## config.mk

```make
export PLATFORM = ihp-sg13g2
export DESIGN_NAME = vga_fb_arbiter
export DESIGN_NICKNAME = d
export VERILOG_FILES = /design/src/rtl/vga_fb_arbiter.sv
export SDC_FILE = /design/constraint.sdc
export NUM_CORES = 1
export LEC_CHECK = 0
export BUFFER_PORTS_ARGS = -buffer_cell sg13g2_buf_2
export CORE_MARGIN = 22
export CORE_UTILIZATION = 30
export DETAILED_ROUTE_END_ITERATION = 10
export GPL_TIMING_DRIVEN = 1
export PLACE_DENSITY = 0.58
export SLEW_MARGIN = 0
export SYNTH_ARGS = -nofsm -noshare
export SYNTH_HDL_FRONTEND = slang
export SYNTH_SLANG_ARGS = --single-unit
```

## constraint.sdc

```tcl
create_clock -name clk_25MHz -period 5.4 [get_ports clk_25MHz]
set_clock_uncertainty 0.15 [all_clocks]
set_input_delay 1.62 -clock clk_25MHz [delete_from_list [all_inputs] [get_ports clk_25MHz]]
set_output_delay 1.62 -clock clk_25MHz [all_outputs]
set_load 0.05 [all_outputs]
```

## src/rtl/vga_fb_arbiter.sv

```systemverilog
// Shares one single-port framebuffer RAM between VGA scan-out (320x240 shown pixel-doubled
// on 640x480) and a req/ack writer. Display fetches always win; the writer gets every other cycle.
module vga_fb_arbiter #(
   parameter int H_START   = 1,
   parameter int V_START   = 1,
   parameter int H_VISIBLE = 640,
   parameter int V_VISIBLE = 480,
   parameter int DATA_W    = 8,
   parameter int ADDR_W    = 17
) (
   input  logic              clk_25MHz,
   input  logic              reset,
   input  logic [15:0]       h_count,
   input  logic [15:0]       v_count,
   input  logic              wr_req,
   input  logic [ADDR_W-1:0] wr_addr,
   input  logic [DATA_W-1:0] wr_data,
   output logic              wr_ack,
   output logic [ADDR_W-1:0] ram_addr,
   output logic              ram_we,
   output logic [DATA_W-1:0] ram_wdata,
   input  logic [DATA_W-1:0] ram_rdata,
   output logic [DATA_W-1:0] pixel_data,
   output logic              pixel_valid,
   output logic              vblank_pulse
);
   localparam int FB_W = H_VISIBLE / 2;
   localparam int FB_H = V_VISIBLE / 2;

   localparam logic [15:0]       H_START_C   = 16'(H_START);
   localparam logic [15:0]       V_START_C   = 16'(V_START);
   localparam logic [15:0]       H_VIS_C     = 16'(H_VISIBLE);
   localparam logic [15:0]       V_VIS_C     = 16'(V_VISIBLE);
   localparam logic [15:0]       VBLANK_V_C  = 16'(V_START + V_VISIBLE);
   localparam logic [ADDR_W-1:0] FB_W_C      = ADDR_W'(FB_W);
   localparam logic [ADDR_W-1:0] FB_SIZE_C   = ADDR_W'(FB_W * FB_H);

   localparam logic [0:0] WAIT_FRAME = 1'b0;
   localparam logic [0:0] RUN        = 1'b1;

   logic [0:0]        state_r;
   logic [0:0]        state_next_s;
   logic [15:0]       hx_s;
   logic [15:0]       vy_s;
   logic              visible_s;
   logic              frame_start_s;
   logic              run_s;
   logic              fetch_s;
   logic              grant_s;
   logic [ADDR_W-1:0] fetch_addr_s;
   logic              vis_d1_r;
   logic              vis_d2_r;
   logic              fetch_d1_r;
   logic              fetch_d2_r;

   // Slot decode: the frame-start cycle already fetches, so pixel (0,0) is never skipped.
   always_comb begin
      hx_s          = h_count - H_START_C;
      vy_s          = v_count - V_START_C;
      visible_s     = (hx_s < H_VIS_C) && (vy_s < V_VIS_C);
      frame_start_s = (h_count == H_START_C) && (v_count == V_START_C);
      run_s         = (state_r == RUN) || frame_start_s;
      fetch_s       = run_s && visible_s && (hx_s[0] == 1'b0);
      fetch_addr_s  = ADDR_W'(vy_s[15:1]) * FB_W_C + ADDR_W'(hx_s[15:1]);
      grant_s       = wr_req && !fetch_s && !wr_ack;
   end

   // Next-state logic for the frame synchroniser.
   always_comb begin
      state_next_s = state_r;
      case (state_r)
         WAIT_FRAME: begin
            if (frame_start_s) begin
               state_next_s = RUN;
            end else begin
               state_next_s = WAIT_FRAME;
            end
         end
         RUN:     state_next_s = RUN;
         default: state_next_s = WAIT_FRAME;
      endcase
   end

   // State register.
   always_ff @(posedge clk_25MHz) begin
      if (reset) begin
         state_r <= WAIT_FRAME;
      end else begin
         state_r <= state_next_s;
      end
   end

   // RAM port: display fetch, writer grant, or idle with the address held.
   always_ff @(posedge clk_25MHz) begin
      if (reset) begin
         wr_ack    <= 1'b0;
         ram_we    <= 1'b0;
         ram_addr  <= {ADDR_W{1'b0}};
         ram_wdata <= {DATA_W{1'b0}};
      end else if (fetch_s) begin
         wr_ack    <= 1'b0;
         ram_we    <= 1'b0;
         ram_addr  <= fetch_addr_s;
      end else if (grant_s) begin
         wr_ack    <= 1'b1;
         ram_we    <= (wr_addr < FB_SIZE_C);
         ram_addr  <= wr_addr;
         ram_wdata <= wr_data;
      end else begin
         wr_ack    <= 1'b0;
         ram_we    <= 1'b0;
      end
   end

   // Scan-out pipeline: track the RAM read latency and show each fetched word for two columns.
   always_ff @(posedge clk_25MHz) begin
      if (reset) begin
         vis_d1_r     <= 1'b0;
         vis_d2_r     <= 1'b0;
         fetch_d1_r   <= 1'b0;
         fetch_d2_r   <= 1'b0;
         pixel_valid  <= 1'b0;
         pixel_data   <= {DATA_W{1'b0}};
         vblank_pulse <= 1'b0;
      end else begin
         vis_d1_r     <= run_s && visible_s;
         vis_d2_r     <= vis_d1_r;
         fetch_d1_r   <= fetch_s;
         fetch_d2_r   <= fetch_d1_r;
         pixel_valid  <= vis_d2_r;
         vblank_pulse <= (h_count == H_START_C) && (v_count == VBLANK_V_C);
         if (fetch_d2_r) begin
            pixel_data <= ram_rdata;
         end else if (vis_d2_r) begin
            pixel_data <= pixel_data;
         end else begin
            pixel_data <= {DATA_W{1'b0}};
         end
      end
   end

endmodule

```

Word-level counts from Yosys, hierarchy flattened
Cells that the tools add are included.
- bitwise gates (word level): 4
- reduce and logical (&&, ||, !) cells: 14
- add/subtract/negate cells: 3
- eq/ne operators: 4
- $mul: 1
- muxes and demuxes: 7
- magnitude comparators: 3
- operators with widths (operator ; count):
    $mux 17 ; 2
    $eq 16x1->1 const B ; 2
    $sub 16x1->16 const B ; 2
    $add 17x15->17 ; 1
    $lt 17x17->1 const B ; 1
    $eq 16x9->1 const B ; 1
    $lt 16x10->1 const B ; 1
    $lt 16x9->1 const B ; 1
    $mux 8 ; 2
    $mul 15x3->11 const B ; 1
    $logic_and 1x1->1 ; 7
    $not 1->1 ; 4
    $reduce_or 3->1 ; 1
    $logic_not 1->1 ; 2
    $mux 1 ; 2
    $ne 2x1->1 const B ; 1
    $pmux 1 s2 ; 1
    $reduce_and 2->1 ; 1
    $reduce_bool 2->1 ; 1
    $reduce_or 2->1 ; 1
    $logic_or 1x1->1 ; 1
- logic and storage cells: 48
- bits in registers: 42
- input port bits: 68

Logic depth before layout (Yosys ltp)
Gate-level depths: netlist of run 1.
- depth in word-level cells: 10
- mapped depth: 16
- mapped depth without buffers: 12

Worst setup path after synthesis of run 1
OpenSTA, ideal clock, no wires.
- path kind: input -> register
- from: input v_count[0]
- to: register ram_addr[15]
- path slack: 1.797 ns
- buffers on the path: 1
- cell stages on the path: 13
- arrival time: 3.318 ns
- cell sequence: buf_8 > nor4_2 > mux2_1 > xnor2_1 > xnor2_1 > or2_1 > nand4_1 > a21oi_2 > nor4_2 > a21o_1 > a21o_1 > a21oi_1 > nor4_2
- longest elaborated chain between the ends: 9
- elaborated cells between the ends (all ways): 15
- classes of those cells: add/sub (2); mul (1); order compare (1); eq/ne (1); mux (1); reduce/logical (9)
- RTL lines (what ; line ; RTL):
    from (decl) ; 14 ; input logic [15:0] v_count,
    branches (longest 9 deep; another with $add 17x15->17) ; -- ;
    to (signal assigned) ; 98 ; ram_addr <= {ADDR_W{1'b0}};
    to (signal assigned) ; 103 ; ram_addr <= fetch_addr_s;
    to (signal assigned) ; 107 ; ram_addr <= wr_addr;
    to (decl) ; 19 ; output logic [ADDR_W-1:0] ram_addr,
Parallel ways; which one is timed is not known.
A chain may end at the register's enable or synchronous reset.

Final worst setup path of run 1
- from: input h_count[4]
- to: register ram_addr[7]
- longest elaborated chain between the ends: 9
- elaborated cells between the ends (all ways): 14
- classes of those cells: add/sub (2); order compare (1); eq/ne (1); mux (1); reduce/logical (9)
- RTL lines (what ; line ; RTL):
    from (decl) ; 13 ; input logic [15:0] h_count,
    $sub 16x1->16 or $eq 16x1->1 (tied branches) ; 58, 61 ;
    $lt 16x10->1 or $logic_and 1x1->1 (tied branches) ; 60, 61 ;
    $logic_and 1x1->1 or $logic_or 1x1->1 (tied branches) ; 60, 62 ;
    $logic_and 1x1->1 (2 in a row) ; 63 ; fetch_s = run_s && visible_s && (hx_s[0] == 1'b0);
    $logic_not 1->1 ; 65 ; grant_s = wr_req && !fetch_s && !wr_ack;
    $logic_and 1x1->1 (2 in a row) ; 65 ;
    $reduce_bool 2->1 (no source line) ; -- ;
Parallel ways exist; a longest one is shown, timed or not.

==> results of run 1 <==
[power by group]
group          internal (uW)  switching (uW)
Sequential               435            3.35
Clock                    126            83.2
Combinational           79.0             117
[area by class of cell]
type | count | share of cell area (%)
multi-input combinational | 400 | 51.62
sequential | 42 | 25.66
timing repair buffer | 138 | 14.85
tie | 42 | 3.802
clock buffer | 9 | 2.648
inverter | 15 | 1.018
clock inverter | 6 | 0.4073
[kinds of logic after synthesis]
kind of cell              count (synthesis)  synth area share, %
AOI/OAI and AO/OA                       101                15.49
muxes                                    22                5.969
and+or+nand+nor                         246                33.70
buffers and inverters                    56                7.244
xor gates and xnor gates                 31                6.729
other                                     1               0.1085
DFF                                      42                30.77
[registers in the layout (all words and copies together) (netlist names)]
name and flops:
ram_addr 17, pixel_data 8, ram_wdata 8, fetch_d1_r 1, fetch_d2_r 1, pixel_valid 1, ram_we 1, state_r 1
vblank_pulse 1, vis_d1_r 1, vis_d2_r 1, wr_ack 1
[layout by cell type, fill, tap and decap left out, drive strengths merged]
cell type / count
xor2: 5
a22oi: 12
nor4: 20
nand2b: 11
dfrbpq: 42
or2: 9
o21ai: 35
a21oi: 36
buf: 147
or4: 3
nand4: 10
xnor2: 26
nor2b: 22
inv: 21
tiehi: 42
and2: 9
a221oi: 9
a21o: 9
and4: 1
and3: 3
nor2: 61
nand2: 45
or3: 4
mux2: 22
nand3b: 1
nor3: 29
nand3: 18
[per-stage QoR]
step / setup slack [ns] / std cells
6_report: 1.289 / 652
2_1_floorplan: 1.797 / 540
3_5_place_dp: 1.073 / 637
5_1_grt: 0.9899 / 652
4_1_cts: 1.251 / 652
3_3_place_gp: 1.083 / 637
[worst paths after layout]
| path | start | to | cells past startpoint |
|---|---|---|---|
| worst max-delay path | h_count[4] | ram_addr[7]$_SDFFE_PP0P_ | 13 |
| worst min-delay path | vis_d1_r$_SDFF_PP0_ | vis_d2_r$_SDFF_PP0_ | 1 |
| worst max register to register | wr_ack$_SDFF_PP0_ | ram_addr[10]$_SDFFE_PP0P_ | 6 |
| worst min register to register | vis_d1_r$_SDFF_PP0_ | vis_d2_r$_SDFF_PP0_ | 1 |
[metal layers]
layer   global-route usage (%)  wire [microns]  vias up
Metal1                       -               -     2029
Metal2                   14.14            8478     1676
Metal3                   9.288            7446       45
Metal4                       0             208        2
Metal5                       0               5        -
[critical path, stage by stage]
cell	delay, ns
buf_2	0.07
nor4_2	0.33
nand3_1	0.40
nor3_2	0.24
nand2b_2	0.10
nand2b_1	0.16
nand2_1	0.13
nand2_2	0.13
nor4_2	0.31
buf_1	0.21
buf_1	0.15
nor2_1	0.06
nor3_1	0.09
==> summary.txt, run 1 <==
CTS
  • Setup bufs post-CTS: 0
  • Htree depth: 3
  • CTS resizes: 0
  • Worst-skew pair later-pin latency: roughly 0.17 ns
  • TritonCTS clock tree: built
  • Hold buffers post-CTS: 0
  • TritonCTS Buffers: 9
  • CTS root buf: buf_8
  • Clock sink count: between 40 and 50
  • Clk buf depth: 2
  • Clock transition at path regs: approximately 0.03 ns

Place
  • Routability cong.: ~0.55
  • Estimated wirelength of the detail-placed design: roughly 14 mm
  • Placed cell areas: 7773 sq um
  • Port bufs: 104

Synth
  • Share of the synthesized area in the top cell type: between 30% and 40%
  • Most numerous cell in the Yosys netlist: nor2_1
  • Sequential fraction of the synthesis area: 30.77%
  • Most frequent cells after synthesis: nor2_1 (60), nand2_1 (44), dfrbpq_1 (42)
  • Number of synthesized register bits: 42
  • Ys flop type: dfrbpq_1
  • Mapped Area: about 6700 sq um
  • Synth area leader: dfrbpq_1
  • Average cell area after synthesis: 13.40 sq um
  • Cells after Synth: about 500
  • Yosys warns: 1
  • Top cells by area, synth: dfrbpq_1 (31%), nor2_1 (6.5%), mux2_1 (6.0%), xnor2_1 (5.6%), nand2_1 (4.8%)
  • Yosys cell types: 37

Final layout
  • Area growth syn-to-layout: 19.89%
  • Share of cells above drive strength 1: roughly a fifth
  • Area of the multi-input gates: 4139 sq um
  • Fill cell count: 1490
  • Seq. cell area: about 2000 sq um
  • ANT cells: 0
  • Final nets: approximately 720
  • Final core utilization: 36.55%
  • Finished layout cell area: approximately 8000 sq um

Outcome
  • Outcome: finished clean

Die
  • Die H: roughly 190 microns
  • I/O pin total: between 100 and 150
  • Core area: 21940 sq um
  • N_taps: 0
  • Width of the die: about 190 microns
  • Initial Utilization: between 30% and 40%
  • Die area: around 37000 sq um
  • Row count: 39

Worst setup path
  • Crit path kind: input pin to flop
  • Nature of the critical path endpoint: flop
  • Crit-path max FO: 7
  • R2r setup slk: ~3.8 ns
  • Required time of the critical path: 5.29 ns
  • Startpoint Class: input pin
  • Worst EP arrival: approximately 4.0 ns

STA
  • Final Hold Viols: 0
  • Fin. max-slew vios: 0
  • Pins over their fanout limit: 0
  • RSZ-0062 raised after global routing: no
  • Min Tclk post-route: around 4.1 ns
  • Hold_ws: 0.1114 ns
  • Finish-stage setup viols: 0
  • Setup TNS: 0 ns
  • FMAX: 0.2433 GHz
  • Fin crit share: between 70 and 80%
  • Slew headroom: between 80% and 90%
  • Worst-margin pin slew: 0.4284 ns

GRT
  • First-pass GRT wire length: ~25 mm
  • Antenna violations before repair: 0
  • Vias in the first global route: 3877
  • Total grt overflow: 0
  • Global Route Usage Sum: approximately 5.7%
  • Largest net degree at the start of global routing: 9

Route
  • Drt drc: 0
  • Iteration-0 DRC Markers: around 240
  • Routed len/inst: 24.75 microns
  • Drt pass-1 iters: 4
  • Routed Antenna Nets: 0
  • Via density: between 5 and 6
  • Drt total wl: 16.14 mm
  • Vias: approximately 3.8k

Hold path
  • Hold Path Class: flop to flop

Pwr
  • VDD IR max: between 0.008 and 0.009 V
  • Static leakage: about 0.89 uW
  • PnR Total Power: approximately 840 uW
  • Pwr Density: around 110 nW/um^2

Run
  • Max Cap Viol: 0
Power figures use the tool's default switching activity.
==> inputs of run 2 (changes only) <==
Settings changed: PLACE_DENSITY 0.58 to 0.6.
Clock period 5.4 ns to 3.7 ns, I/O delays scaled along.
==> run 2 against run 1 <==
  * Highest routed layer is now Metal4
  * Combinational power rose by 48%
  * Flip-flop and latch count did not move
  * Global-route usage rose by 0.17 points
  * Clock power rose by 47%
  * Non-clock buffer count rose by 8
  * Largest power group unchanged
==> summary.txt, run 2 (synthesis gave the netlist of run 1 again) <==
GRT
  • Total grt overflow: 0 (unchanged)
  • First-pass GRT wire length: 25.23 mm (+3.0%)
  • Largest net degree at the start of global routing: 9 (unchanged)
  • Global Route Usage Sum: 5.886% (+0.17 points)
  • Antenna violations before repair: 0 (unchanged)
  • Vias in the first global route: 3891 (+0.36%)

Die
  • Die H: 193.3 microns (unchanged)
  • I/O pin total: 105 (unchanged)
  • Initial Utilization: 30.49% (unchanged)
  • Core area: 21940 sq um (unchanged)
  • Die area: 37370 sq um (unchanged)
  • N_taps: 0 (unchanged)
  • Row count: 39 (unchanged)
  • Width of the die: 193.3 microns (unchanged)

CTS
  • Setup bufs post-CTS: 0 (unchanged)
  • Htree depth: 3 (unchanged)
  • CTS resizes: 0 (unchanged)
  • TritonCTS Buffers: 9 (unchanged)
  • Clock transition at path regs: 0.03 ns (about the same)
  • Hold buffers post-CTS: 0 (unchanged)
  • Clock sink count: 42 (unchanged)
  • Clk buf depth: 2 (unchanged)
  • CTS root buf: buf_8
  • Worst-skew pair later-pin latency: 0.17 ns (about the same)
  • TritonCTS clock tree: built

Route
  • Iteration-0 DRC Markers: 261 (+9.7%)
  • Drt pass-1 iters: 4 (unchanged)
  • Routed Antenna Nets: 0 (unchanged)
  • Vias: 3880 (+3.4%)
  • Routed len/inst: 24.99 microns (+0.94%)
  • Drt total wl: 16.49 mm (+2.2%)
  • Via density: 5.879 (+2.2%)
  • Drt drc: 0 (unchanged)

Pwr
  • Net Sw Frac: 24.41% (+0.28 points)
  • Sequential Power Share: 51.7% (-0.2 points)
  • Psw: 302.2 uW (+48%)
  • Static leakage: 0.8904 uW (about the same)
  • VDD IR max: 0.001404 V (-82%)
  • Internal power: 935.1 uW (+46%)
  • Combinational share of power: 23.4% (+0.2 points)
  • Clk pwr share: 24.9% (about the same)
  • Pwr Density: 152.9 nW/um^2 (+45%)

STA
  • FMAX: roughly 0.3 GHz
  • RSZ-0062 raised after global routing: no
  • Worst-margin pin slew: 0.3342 ns (-0.09425 ns)
  • Setup TNS: 0 ns (unchanged)
  • Slew headroom: 86.67% (+3.8 points)
  • Final WS setup: 0.3596 ns (-0.9297 ns)
  • Final Hold Viols: 0 (unchanged)
  • Fin. max-slew vios: 0 (unchanged)
  • Finish-stage setup viols: 0 (unchanged)
  • Min Tclk post-route: ~3.3 ns
  • Fin crit share: between 90% and 100%
  • Pins over their fanout limit: 0 (unchanged)

Final layout
  • Biggest regs: ram_addr x17, pixel_data x8, ram_wdata x8
  • Finished layout cell area: 8098 sq um (+1.0%)
  • Area of the multi-input gates: 4139 sq um (unchanged)
  • Seq. cell area: 2058 sq um (unchanged)
  • Final nets: 724 (+1.1%)
  • Largest reg by FF count: ram_addr
  • Commonest non-fill, non-tap cell in the layout: buf_2
  • Final instance count without filler cells: 660 (+1.2%)
  • Fill cell count: 1470 (-1.3%)
  • ANT cells: 0 (unchanged)
  • Area growth syn-to-layout: 21.08%
  • Commonest cells after routing, fill and taps aside: buf_2 (107), nor2_1 (60), nand2_1 (44), dfrbpq_1 (42), tiehi (42)
  • Largest register FFs: 17 (unchanged)
  • Share of cells above drive strength 1: 20.15% (+0.37 points)

Hold path
  • Hold Path Class: flop to flop
  • Hold EP: vis_d2_r$_SDFF_PP0_
  • Worst Hold Path Cells: 1 (unchanged)
  • HP Start: vis_d1_r$_SDFF_PP0_

Place
  • Estimated wirelength of the detail-placed design: 13.92 mm (+2.1%)
  • Port bufs: 104 (unchanged)
  • Dpl ws: 0.1989 ns (-0.8738 ns)
  • Routability cong.: 0.5528 (+0.78%)
  • Placed cell areas: 7853 sq um (+1.0%)
  • Placed insts: 645 (+1.3%)

Worst setup path
  • Nature of the critical path endpoint: flop
  • Crit path kind: input pin to flop
  • RR Endpoint: ram_addr[10]$_SDFFE_PP0P_
  • Required time of the critical path: 3.58 ns (-1.71 ns)
  • FF-to-FF Start: wr_ack$_SDFF_PP0_
  • R2r setup slk: 2.36 ns (-1.42 ns)
  • Worst EP arrival: 3.22 ns (-0.78 ns)
  • Reg2Reg Depth: 5 (-1)
  • Startpoint Class: input pin
  • Crit-path max FO: 7 (unchanged)

Outcome
  • Outcome: finished clean

Run
  • Max Cap Viol: 0 (unchanged)
[run 2: per-layer routing]
metal   vias up  track usage, %  wire length [microns]
Metal5        -               0                      0
Metal3      106           9.409                   7774
Metal2     1734           14.67                   8124
Metal1     2040               -                      -
Metal4        0         0.08542                    592
[run 2: layout make-up]
class	instances	share of cell area (%)
Timing Repair Buffer	146	15.68
Clock inverter	6	0.4033
Multi-Input combinational cell	400	51.11
Clock buffer	9	2.622
Inverter	15	1.008
Sequential cell	42	25.41
Tie cell	42	3.764
[run 2: worst max path at each step]
stage                    start                   endpoint  slack [ns]  cells after the start
global route        v_count[2]  ram_addr[15]$_SDFFE_PP0P_        0.10                     15
finish              h_count[2]  ram_addr[15]$_SDFFE_PP0P_        0.36                     14
detailed placement  h_count[4]  ram_wdata[7]$_SDFFE_PP0P_        0.20                     14
global placement    h_count[4]  ram_wdata[0]$_SDFFE_PP0P_        0.20                     14
floorplan           v_count[0]  ram_addr[15]$_SDFFE_PP0P_        0.61                     13
CTS                 h_count[4]  ram_wdata[7]$_SDFFE_PP0P_        0.39                     14
[run 2: worst max-delay path, stage by stage]
cell	delay [ns]
buf_2	0.09
nor3_1	0.23
nand3_1	0.12
buf_1	0.17
xor2_1	0.14
nand3_1	0.26
nor2_1	0.09
or3_1	0.14
nor2_1	0.10
nor4_2	0.24
a21o_1	0.17
a21o_1	0.15
a21oi_1	0.08
nor4_2	0.14
[run 2: per-stage QoR]
stage,util (%),hold WS (ns),power (uW)
6_report,36.91,0.1125,1238
5_1_grt,36.91,0.1202,1295
4_1_cts,36.91,0.1125,1246
3_5_place_dp,35.80,0.1046,934.2
3_3_place_gp,35.80,0.1055,931.0
2_1_floorplan,-,0.09636,855.1
[run 2: power groups by stage]
stage	registers [uW]	clock network (uW)	logic, uW
floorplan	672	0	183
global placement	645	0	286
detailed placement	646	0	289
CTS	640	317	290
global route	641	334	320
finish	640	308	290
==> inputs of run 3 (changes only) <==
Settings changed: CTS_BUF_LIST set to sg13g2_buf_16.
==> run 3 against run 2 <==
  * Sequential power about the same
  * Flip-flop and latch count unchanged
  * Worst setup slack got worse by 0.012 ns
  * Global-route usage unchanged
  * Register-to-register slack about the same
  * Critical endpoint unchanged
  * Highest routed layer unchanged
==> summary.txt, run 3 (synthesis gave the netlist of run 1 again) <==
Place
  • Dpl ws: 0.1989 ns (unchanged)
  • Routability cong.: 0.5528 (unchanged)
  • Port bufs: 104 (unchanged)
  • Estimated wirelength of the detail-placed design: 13.92 mm (unchanged)

Pwr
  • Pwr Density: 173.7 nW/um^2 (+14%)
  • Static leakage: 0.8839 uW (-0.72%)
  • VDD IR max: 0.001210 V (-14%)

CTS
  • TritonCTS Buffers: 9 (unchanged)
  • TritonCTS clock tree: built
  • CTS root buf: buf_16
  • Worst-skew pair later-pin latency: 0.16 ns (about the same)
  • Htree depth: 3 (unchanged)
  • Clock transition at path regs: 0.02 ns (about the same)
  • Clk buf depth: 2 (unchanged)
  • CTS resizes: 0 (unchanged)
  • Clock sink count: 42 (unchanged)
  • Setup bufs post-CTS: 0 (unchanged)
  • Hold buffers post-CTS: 0 (unchanged)

Route
  • Vias: 3875 (-0.13%)
  • Routed Antenna Nets: 0 (unchanged)
  • Drt total wl: 16.51 mm (+0.10%)
  • Iteration-0 DRC Markers: 255 (-2.3%)
  • Routed len/inst: 25.01 microns (+0.10%)
  • Drt pass-1 iters: 4 (unchanged)
  • Drt drc: 0 (unchanged)
  • Via density: 5.871 (-0.13%)

Final layout
  • Commonest non-fill, non-tap cell in the layout: buf_2
  • ANT cells: 0 (unchanged)
  • Share of cells above drive strength 1: 20.15% (unchanged)
  • Area growth syn-to-layout: 24.01%
  • Biggest regs: ram_addr x17, pixel_data x8, ram_wdata x8
  • Largest register FFs: 17 (unchanged)
  • Largest reg by FF count: ram_addr
  • Commonest cells after routing, fill and taps aside: buf_2 (107), nor2_1 (60), nand2_1 (44), dfrbpq_1 (42), tiehi (42)
  • Final nets: 724 (unchanged)

Die
  • Initial Utilization: 30.49% (unchanged)
  • I/O pin total: 105 (unchanged)
  • Die area: 37370 sq um (unchanged)
  • Core area: 21940 sq um (unchanged)
  • Width of the die: 193.3 microns (unchanged)
  • N_taps: 0 (unchanged)
  • Die H: 193.3 microns (unchanged)
  • Row count: 39 (unchanged)

Worst setup path
  • Nature of the critical path endpoint: flop
  • Startpoint Class: input pin
  • Worst EP arrival: 3.22 ns (about the same)
  • Required time of the critical path: 3.57 ns (about the same)
  • Crit-path max FO: 7 (unchanged)
  • Crit path kind: input pin to flop

STA
  • Worst-margin pin slew: 0.3342 ns (+0.0000009537 ns)
  • Min Tclk post-route: 3.353 ns (+0.01232 ns)
  • FMAX: 0.2983 GHz (-0.37%)
  • Setup TNS: 0 ns (unchanged)
  • Final WS setup: 0.3472 ns (-0.01232 ns)
  • RSZ-0062 raised after global routing: no
  • Fin. max-slew vios: 0 (unchanged)
  • Pins over their fanout limit: 0 (unchanged)
  • Slew headroom: 86.67% (about the same)
  • Fin crit share: 90.62% (+0.33 points)
  • Final Hold Viols: 0 (unchanged)
  • Finish-stage setup viols: 0 (unchanged)

GRT
  • Global Route Usage Sum: 5.886% (unchanged)
  • Total grt overflow: 0 (unchanged)
  • First-pass GRT wire length: 25.24 mm (about the same)
  • Largest net degree at the start of global routing: 9 (unchanged)
  • Vias in the first global route: 3893 (+0.051%)
  • Antenna violations before repair: 0 (unchanged)

Hold path
  • Hold Path Class: flop to flop

Outcome
  • Outcome: finished clean

Run
  • Max Cap Viol: 0 (unchanged)
-- run 3: cell types whose count changed in the layout (fill, tap and decap cells not counted) --
cell    change
buf_16      +9
buf_8       -9
-- run 3: metrics by stage --
step                std cells  hold slack [ns]  instance area (sq um)  utilization [%]  total power (uW)
floorplan                 540          0.09636                   6985                -             855.1
global placement          645           0.1055                   7853            35.80             931.0
detailed placement        645           0.1046                   7853            35.80             934.2
CTS                       660           0.1107                   8294            37.81              1449
global route              660           0.1156                   8294            37.81              1498
finish                    660           0.1107                   8294            37.81              1441
-- run 3: worst paths after layout --
check | from | to | slack [ns] | depth (start not counted)
worst max-delay path | h_count[2] | ram_addr[15]$_SDFFE_PP0P_ | 0.35 | 14
worst min-delay path | vis_d1_r$_SDFF_PP0_ | vis_d2_r$_SDFF_PP0_ | 0.11 | 1
worst max register to register | wr_ack$_SDFF_PP0_ | ram_addr[5]$_SDFFE_PP0P_ | 2.37 | 5
worst min register to register | vis_d1_r$_SDFF_PP0_ | vis_d2_r$_SDFF_PP0_ | 0.11 | 1
-- run 3: final cells by class --
class	instances	area, sq um
fill	1451	13640
inverter	15	81.65
timing repair buffer	146	1270
clock buffer	9	408.2
clock inverter	6	32.66
multi-input combinational	400	4139
sequential	42	2058
tie	42	304.8
-- run 3: critical path, stage by stage --
cell and delay, ns:
buf_2 0.09, nor3_1 0.23, nand3_1 0.12, buf_1 0.17, xor2_1 0.14, nand3_1 0.26, nor2_1 0.09, or3_1 0.14
nor2_1 0.10, nor4_2 0.24, a21o_1 0.17, a21o_1 0.15, a21oi_1 0.08, nor4_2 0.14
-- run 3: layer usage --
metal / vias to the layer above / wire (microns) / GRT usage [%]
Metal2: 1740 / 8218 / 14.55
Metal3: 96 / 7784 / 9.503
Metal1: 2039 / - / -
Metal4: 0 / 505 / 0.08542
Metal5: - / 0 / 0
-- run 3: where the power goes --
| group | switching, uW | internal [uW] |
|---|---|---|
| clock network | 151 | 358 |
| registers | 5.28 | 636 |
| logic | 173 | 117 |
| total | 330 | 1110 |
